### config.mk
export PLATFORM = ihp-sg13g2
export DESIGN_NAME = my_shift_arbiter
export DESIGN_NICKNAME = d
export VERILOG_FILES = /design/src/rtl/my_shift_arbiter_pkg.sv /design/src/rtl/my_shift_arbiter_shifter.sv /design/src/rtl/my_shift_arbiter.sv
export SDC_FILE = /design/constraint.sdc
export NUM_CORES = 1
export LEC_CHECK = 0
export BUFFER_PORTS_ARGS = -buffer_cell sg13g2_buf_2
export CAP_MARGIN = 20
export CELL_PAD_IN_SITES_DETAIL_PLACEMENT = 2
export CELL_PAD_IN_SITES_GLOBAL_PLACEMENT = 2
export CORE_ASPECT_RATIO = 0.6
export CORE_MARGIN = 22
export CORE_UTILIZATION = 42
export CTS_BUF_LIST = sg13g2_buf_8
export DETAILED_ROUTE_END_ITERATION = 16
export GPL_TIMING_DRIVEN = 0
export MAX_ROUTING_LAYER = Metal4
export PLACE_DENSITY = 0.92
export SLEW_MARGIN = 10
export SYNTH_ARGS = -nofsm -noshare
export SYNTH_HDL_FRONTEND = slang
export SYNTH_SLANG_ARGS = --single-unit
### constraint.sdc
create_clock -name clock -period 5.28 [get_ports clock]
set_input_delay 0.264 -clock clock [delete_from_list [all_inputs] [get_ports clock]]
set_output_delay 0.264 -clock clock [all_outputs]
set_load 0.01 [all_outputs]
### src/rtl/my_shift_arbiter_pkg.sv
// Shared constants, op/state encodings and bit-reversal helper for the shift arbiter.
package my_shift_arbiter_pkg;

    localparam int WIDTH   = 32;
    localparam int SHAMT_W = 5;

    // Op encodings; 2'b11 is treated as a left shift.
    localparam logic [1:0] OP_SLL = 2'b00;
    localparam logic [1:0] OP_SRL = 2'b01;
    localparam logic [1:0] OP_SRA = 2'b10;

    typedef enum logic [1:0] {
        IDLE  = 2'b00,
        SHIFT = 2'b01,
        RESP  = 2'b10
    } state_t;

    // Mirror a word end-for-end so a left shift acts as a right shift.
    function automatic logic [WIDTH-1:0] bit_rev(input logic [WIDTH-1:0] x);
        logic [WIDTH-1:0] y;
        for (int i = 0; i < WIDTH; i++) begin
            y[i] = x[WIDTH-1-i];
        end
        return y;
    endfunction

endpackage

### src/rtl/my_shift_arbiter_shifter.sv
// Five-stage logarithmic left shifter with zero fill.
module my_32bit_barrelLeftShifter
    import my_shift_arbiter_pkg::*;
(
    input  logic [WIDTH-1:0]   data_input,
    input  logic [SHAMT_W-1:0] control_bits,
    output logic [WIDTH-1:0]   data_output
);

    logic [WIDTH-1:0] w_stage [0:SHAMT_W];

    assign w_stage[0] = data_input;

    // Stage k shifts by 2**k when control bit k is set.
    for (genvar gi = 0; gi < SHAMT_W; gi++) begin : g_stage
        assign w_stage[gi+1] = control_bits[gi] ? (w_stage[gi] << (1 << gi)) : w_stage[gi];
    end

    assign data_output = w_stage[SHAMT_W];

endmodule

### src/rtl/my_shift_arbiter.sv
// Round-robin arbiter sharing one left barrel shifter between two requesters.
//
// Handshake: a transfer happens on a rising clock edge where valid and ready
// are both high on the same bit. Requesters hold req_valid and operands until
// their req_ready bit is seen; req_ready is only raised in IDLE. On the response
// side resp_valid[owner] and resp_data stay stable until resp_ready[owner] is
// high; resp_ready on the other bit has no effect.
module my_shift_arbiter
    import my_shift_arbiter_pkg::*;
(
    input  logic               clock,
    input  logic               reset_n,
    input  logic [1:0]         req_valid,
    output logic [1:0]         req_ready,
    input  logic [WIDTH-1:0]   req_data0,
    input  logic [SHAMT_W-1:0] req_shamt0,
    input  logic [1:0]         req_op0,
    input  logic [WIDTH-1:0]   req_data1,
    input  logic [SHAMT_W-1:0] req_shamt1,
    input  logic [1:0]         req_op1,
    output logic [1:0]         resp_valid,
    input  logic [1:0]         resp_ready,
    output logic [WIDTH-1:0]   resp_data,
    output logic               busy,
    output logic [1:0]         dbg_state
);

    state_t             r_state;
    state_t             w_next_state;
    logic               r_rr_ptr;
    logic               r_owner;
    logic [WIDTH-1:0]   r_data;
    logic [SHAMT_W-1:0] r_shamt;
    logic [1:0]         r_op;
    logic [WIDTH-1:0]   r_result;

    logic               w_accept;
    logic               w_grant;
    logic               w_right;
    logic               w_invert;
    logic [WIDTH-1:0]   w_pre;
    logic [WIDTH-1:0]   w_shifted;
    logic [WIDTH-1:0]   w_post;

    // State register.
    always_ff @(posedge clock or negedge reset_n) begin
        if (!reset_n) begin
            r_state <= IDLE;
        end else begin
            r_state <= w_next_state;
        end
    end

    // Next state, grant selection and handshake outputs.
    always_comb begin
        w_next_state = r_state;
        w_accept     = 1'b0;
        w_grant      = 1'b0;
        req_ready    = 2'b00;
        resp_valid   = 2'b00;
        case (r_state)
            IDLE: begin
                if (req_valid != 2'b00) begin
                    w_accept     = 1'b1;
                    w_grant      = (req_valid == 2'b11) ? r_rr_ptr : req_valid[1];
                    req_ready    = w_grant ? 2'b10 : 2'b01;
                    w_next_state = SHIFT;
                end
            end
            SHIFT: begin
                w_next_state = RESP;
            end
            RESP: begin
                resp_valid = r_owner ? 2'b10 : 2'b01;
                if (resp_ready[r_owner]) begin
                    w_next_state = IDLE;
                end
            end
            default: begin
                w_next_state = IDLE;
            end
        endcase
    end

    // Capture the granted operation and flip round-robin priority to the other requester.
    always_ff @(posedge clock or negedge reset_n) begin
        if (!reset_n) begin
            r_rr_ptr <= 1'b0;
            r_owner  <= 1'b0;
            r_data   <= '0;
            r_shamt  <= '0;
            r_op     <= OP_SLL;
        end else if (w_accept) begin
            r_rr_ptr <= ~w_grant;
            r_owner  <= w_grant;
            r_data   <= w_grant ? req_data1  : req_data0;
            r_shamt  <= w_grant ? req_shamt1 : req_shamt0;
            r_op     <= w_grant ? req_op1    : req_op0;
        end
    end

    // Right shifts run through the left shifter on a mirrored word; SRA of a
    // negative value also inverts around the shift so the vacated bits fill with ones.
    assign w_right  = (r_op == OP_SRL) || (r_op == OP_SRA);
    assign w_invert = (r_op == OP_SRA) && r_data[WIDTH-1];
    assign w_pre    = w_right ? bit_rev(w_invert ? ~r_data : r_data) : r_data;
    assign w_post   = w_right ? (w_invert ? ~bit_rev(w_shifted) : bit_rev(w_shifted))
                              : w_shifted;

    my_32bit_barrelLeftShifter u_shifter (
        .data_input   (w_pre),
        .control_bits (r_shamt),
        .data_output  (w_shifted)
    );

    // Register the shifter output once per operation; it is held through RESP and afterwards.
    always_ff @(posedge clock or negedge reset_n) begin
        if (!reset_n) begin
            r_result <= '0;
        end else if (r_state == SHIFT) begin
            r_result <= w_post;
        end
    end

    assign resp_data = r_result;
    assign busy      = (r_state != IDLE);
    assign dbg_state = r_state;

endmodule

==> flow_metrics.env, run 1 <==
export IMPL_drv_fanout=1
export IMPL_numPortBuffers=122
export IMPL_boundaryPins=123
export IMPL_wl_mm=53.8
export IMPL_status="finished, violations left"
export IMPL_hpwlAfterDp_mm=44.9
export IMPL_cp_end_kind="flip-flop"
export IMPL_clock_fmax_mhz=301
export IMPL_yosys_most_used_dff="dfrbpq_1"
export IMPL_die_w_microns=278
export IMPL_dp_slack_ns=2.13
export IMPL_antenna_found_initial=0
export IMPL_nWellTaps=0
export IMPL_synth_top_area_frac=0.266
export IMPL_failed_checks="fanout limit"
export IMPL_crit_path_max_fanout=8
export IMPL_synthSimpleGateAreaFrac=0.177
export IMPL_gr_total_overflow=0
export IMPL_area_growth_pct=15.9
export IMPL_required_ns=5.40
export IMPL_diodes=0
export IMPL_row_count=37
export IMPL_cts_buffers=17
export IMPL_min_period_over_period=0.630
export IMPL_mappedNetlistNets=1029
export IMPL_seq_area_sq_um=3670
export IMPL_synth_xor_area_frac=0.0556
export IMPL_initial_core_util=0.423
export IMPL_vias=8465
export IMPL_core_area_sq_um=32700
export IMPL_final_cell_mix="141 x buf_1, 137 x buf_2, 105 x o21ai_1, 88 x nor2_1, 78 x a21oi_1"
export IMPL_vias_per_cell=7.17
export IMPL_cp_start_kind="flip-flop"
export IMPL_grt_pass1_wl_mm=77.4
export IMPL_post_route_min_period_ns=3.33
export IMPL_h_tree_depth=4
export IMPL_skew_ns=0.00744
export IMPL_worstSetupPathType="reg -> reg"
export IMPL_clk_pin_slew_ns=0.04
export IMPL_clock_latency_ns=0.24
export IMPL_synth_mux_area_frac=0.180
export IMPL_finalMaxSlewViolations=0
export IMPL_multiInputGateArea_sq_um=8700
export IMPL_die_h_microns=185
export IMPL_grt_max_degree=17
export IMPL_synth_comb_area_leader="compound AO/OA/AOI/OAI gates"
export IMPL_synthCells=945
export IMPL_setup_tns_ns=0
export IMPL_setup_ws_ns=1.95
export IMPL_synth_area_leader_cell="dfrbpq_1"
export IMPL_worst_slew_pin_slew_ns=0.483
export IMPL_place_gp_congestion=0.687
export IMPL_layout_commonest_cell="buf_1"
export IMPL_track_usage=0.191
export IMPL_finalHoldViolCount=0
export IMPL_setup_violations_final=0
export IMPL_seq_area_frac_synth=0.266
export IMPL_cap_violations=0
export IMPL_cts_resized=0
export IMPL_ys_types=36
export IMPL_rsz0062_at_grt="false"
export IMPL_synth_seq_cells=75
export IMPL_postCtsHoldBufs=0
export IMPL_firstDrtPassIters=5
export IMPL_die_area_sq_um=51400
export IMPL_drc=0
export IMPL_cts_setup_buffers=0
export IMPL_yosys_warnings=1
export IMPL_wl_per_cell_microns=45.6
export IMPL_syn_avg_cell_area_sq_um=14.6
export IMPL_final_nets=1261
export IMPL_cts_tree="done"
export IMPL_synth_area_leaders="dfrbpq_1 27%, mux2_1 9.2%, mux4_1 8.3%"
export IMPL_arrival_ns=3.45
export IMPL_max_slew_margin_rel=0.807
export IMPL_clockBufferDepth=2
export IMPL_clockRootBuffer="buf_8"
export IMPL_drive_gt1_frac=0.167
export IMPL_fillCellCount=2191
export IMPL_drt_initial_drc_count=624
export IMPL_syn_cell_area_sq_um=13800
export IMPL_grt_pass1_vias=9004
export IMPL_clock_sinks=75
export IMPL_synth_compound_area_frac=0.216
export IMPL_ant_nets=0
export IMPL_hold_class="in -> reg"
-- registers in the layout (all words and copies together) (netlist names) --
| signal | flops |
|---|---|
| dbg_state | 2 |
| r_data | 32 |
| r_op | 2 |
| r_owner | 1 |
| r_rr_ptr | 1 |
| r_shamt | 5 |
| resp_data | 32 |
-- synth_stat cells (12+ instances only) --
master    count
o21ai_1     105
nor2_1       88
a21oi_1      78
dfrbpq_1     75
nand2_1      74
mux2_1       70
buf_1        50
a22oi_1      48
a21o_1       42
xnor2_1      41
inv_1        33
mux4_1       30
nor3_1       29
nor2b_1      25
a221oi_1     19
and2_1       16
buf_8        16
buf_2        15
nand2b_1     14
xor2_1       12
-- kinds of logic (layout without fill, tap and decap cells) --
kind of cell / after synthesis / count (layout)
compound gates: 292 / 292
xor+xnor: 53 / 53
buf+inv: 129 / 364
flops: 75 / 75
mux: 104 / 104
simple gates: 292 / 292
-- area by class of cell --
| cell class | instances | area share |
|---|---|---|
| buffer | 93 | 0.0771 |
| clock buffer | 17 | 0.0250 |
| clock inverter | 5 | 0.00170 |
| inverter | 36 | 0.0143 |
| multi-input combinational | 741 | 0.543 |
| sequential | 75 | 0.229 |
| timing repair buffer | 213 | 0.110 |
-- routing by layer --
metal,wire length [microns],global-route usage,part of all wire
Metal2,22600,0.277,0.42
Metal3,29400,0.271,0.55
Metal4,1830,0.000342,0.034
Metal5,0,-,0
-- stage by stage --
stage / std cells / hold WS (ns) / area (sq um) / utilization
after global placement: 1067 / 0.278 / 14900 / 0.457
after global routing: 1180 / 0.207 / 16000 / 0.490
after CTS: 1180 / 0.203 / 16000 / 0.490
after floorplan: 945 / 0.285 / 13800 / -
final: 1180 / 0.222 / 16000 / 0.490
after detailed placement: 1158 / 0.281 / 15600 / 0.477
-- final timing paths --
kind | from | end | slack (ns) | cells after the start
max | r_op[0] | resp_data[31] | 1.95 | 14
min | req_data0[23] | r_data[23] | 0.22 | 3
max reg2reg | r_op[0] | resp_data[31] | 1.95 | 14
min reg2reg | resp_data[29] | resp_data[29] | 0.29 | 2
max in group asynchronous | reset_n | resp_data[12] | 3.70 | 6
min in group asynchronous | reset_n | r_data[22] | 0.64 | 3
-- worst max-delay path, stage by stage (launching register included) --
cell	delay, ns
dfrbpq_1	0.24
buf_16	0.11
buf_1	0.35
buf_8	0.18
buf_1	0.26
buf_8	0.16
buf_1	0.25
a21oi_1	0.14
mux2_2	0.24
mux2_2	0.21
a221oi_1	0.44
a22oi_1	0.14
o21ai_1	0.17
a221oi_1	0.18
a21o_1	0.14
Power of run 1 is not shown: default switching activity piles up to over one toggle a cycle in this logic, so the estimate is an artifact.
==> run 2, diff against run 1 <==
- CORE_UTILIZATION: 42 -> 39
- PLACE_DENSITY: 0.92 -> 0.86
- clock period: 5.28 -> 3.4 ns (I/O delays scaled with it)
==> flow_metrics.env, run 2 (synthesis gave the netlist of run 1 again) <==
export IMPL_ant_nets=0
export IMPL_final_cell_mix="141 x buf_1, 137 x buf_2, 105 x o21ai_1, 88 x nor2_1, 78 x a21oi_1"
export IMPL_cp_start_kind="flip-flop"
export IMPL_max_slew_margin_rel=0.792
export IMPL_vias=8345
export IMPL_grt_pass1_wl_mm=78.0
export IMPL_drv_fanout=1
export IMPL_hold_class="in -> reg"
export IMPL_firstDrtPassIters=5
export IMPL_place_gp_congestion=0.670
export IMPL_min_period_over_period=0.984
export IMPL_clock_latency_ns=0.24
export IMPL_crit_path_max_fanout=8
export IMPL_skew_ns=0.00733
export IMPL_final_nets=1261
export IMPL_die_area_sq_um=54500
export IMPL_wl_mm=54.6
export IMPL_cts_tree="done"
export IMPL_row_count=38
export IMPL_status="finished, violations left"
export IMPL_cts_resized=0
export IMPL_fillCellCount=2385
export IMPL_failed_checks="fanout limit"
export IMPL_h_tree_depth=4
export IMPL_diodes=0
export IMPL_layout_commonest_cell="buf_1"
export IMPL_required_ns=3.52
export IMPL_drc=0
export IMPL_rsz0062_at_grt="false"
export IMPL_nWellTaps=0
export IMPL_hpwlAfterDp_mm=46.0
export IMPL_drt_initial_drc_count=586
export IMPL_setup_tns_ns=0
export IMPL_numPortBuffers=122
export IMPL_clockBufferDepth=2
export IMPL_area_growth_pct=15.9
export IMPL_postCtsHoldBufs=0
export IMPL_cp_end_kind="flip-flop"
export IMPL_die_h_microns=190
export IMPL_cap_violations=0
export IMPL_post_route_min_period_ns=3.35
export IMPL_finalHoldViolCount=0
export IMPL_worst_slew_pin_slew_ns=0.521
export IMPL_grt_pass1_vias=9094
export IMPL_clock_fmax_mhz=299
export IMPL_antenna_found_initial=0
export IMPL_arrival_ns=3.47
export IMPL_track_usage=0.182
export IMPL_clockRootBuffer="buf_8"
export IMPL_vias_per_cell=7.07
export IMPL_finalMaxSlewViolations=0
export IMPL_wl_per_cell_microns=46.3
export IMPL_post_route_util=0.459
export IMPL_grt_max_degree=17
export IMPL_clk_pin_slew_ns=0.04
export IMPL_worstSetupPathType="reg -> reg"
export IMPL_die_w_microns=287
export IMPL_initial_core_util=0.397
export IMPL_cts_buffers=17
export IMPL_clock_sinks=75
export IMPL_drive_gt1_frac=0.167
export IMPL_setup_violations_final=0
export IMPL_boundaryPins=123
export IMPL_cts_setup_buffers=0
export IMPL_core_area_sq_um=34900
export IMPL_gr_total_overflow=0
[run 2: cell counts in the layout (fill, tap and decap cells not counted)]
No cell type changed its count.
[run 2: through the flow]
| stage | cell area (sq um) | hold slack (ns) | instances | worst slack, ns |
|---|---|---|---|---|
| 6_report | 16000 | 0.128 | 1180 | 0.0539 |
| 2_1_floorplan | 13800 | 0.267 | 945 | 1.70 |
| 4_1_cts | 16000 | 0.108 | 1180 | 0.226 |
| 3_5_place_dp | 15600 | 0.282 | 1158 | 0.248 |
| 5_1_grt | 16000 | 0.108 | 1180 | 0.0104 |
| 3_3_place_gp | 14900 | 0.274 | 1067 | 1.21 |
[run 2: cell type report]
cell class                 instances  area [sq um]  share of cell area
buffer                            93          1240              0.0771
clock inverter                     5          27.2             0.00170
multi-input combinational        741          8700               0.543
sequential                        75          3670               0.229
inverter                          36           229              0.0143
timing repair buffer             213          1770               0.110
clock buffer                      17           401              0.0250
[run 2: critical path, cell delays in order, from the launching register on]
cell	delay (ns)
dfrbpq_1	0.24
buf_16	0.11
buf_1	0.35
buf_8	0.18
buf_1	0.26
buf_8	0.16
buf_1	0.25
a21oi_1	0.12
mux2_2	0.22
mux2_2	0.19
a221oi_1	0.45
a22oi_1	0.18
o21ai_1	0.19
a221oi_1	0.19
a21o_1	0.14
[run 2: routing by layer]
metal / part of all wire / wire length, microns / track usage / vias up
Metal1: - / - / - / 3916
Metal5: 0 / 0 / - / -
Metal2: 0.41 / 22600 / 0.250 / 4143
Metal4: 0.027 / 1470 / 0.000796 / 0
Metal3: 0.56 / 30500 / 0.270 / 286
[run 2: worst paths after layout]
path | from | to | slack (ns) | cells after the start
max in group asynchronous | reset_n | r_data[19] | 2.36 | 4
worst min-delay path | req_data0[24] | r_data[24] | 0.13 | 3
worst min register to register | resp_data[27] | resp_data[27] | 0.29 | 2
min in group asynchronous | reset_n | r_data[24] | 0.40 | 2
worst max-delay path | r_op[0] | resp_data[31] | 0.05 | 14
worst max register to register | r_op[0] | resp_data[31] | 0.05 | 14
Power of run 2 is left out for the same reason.
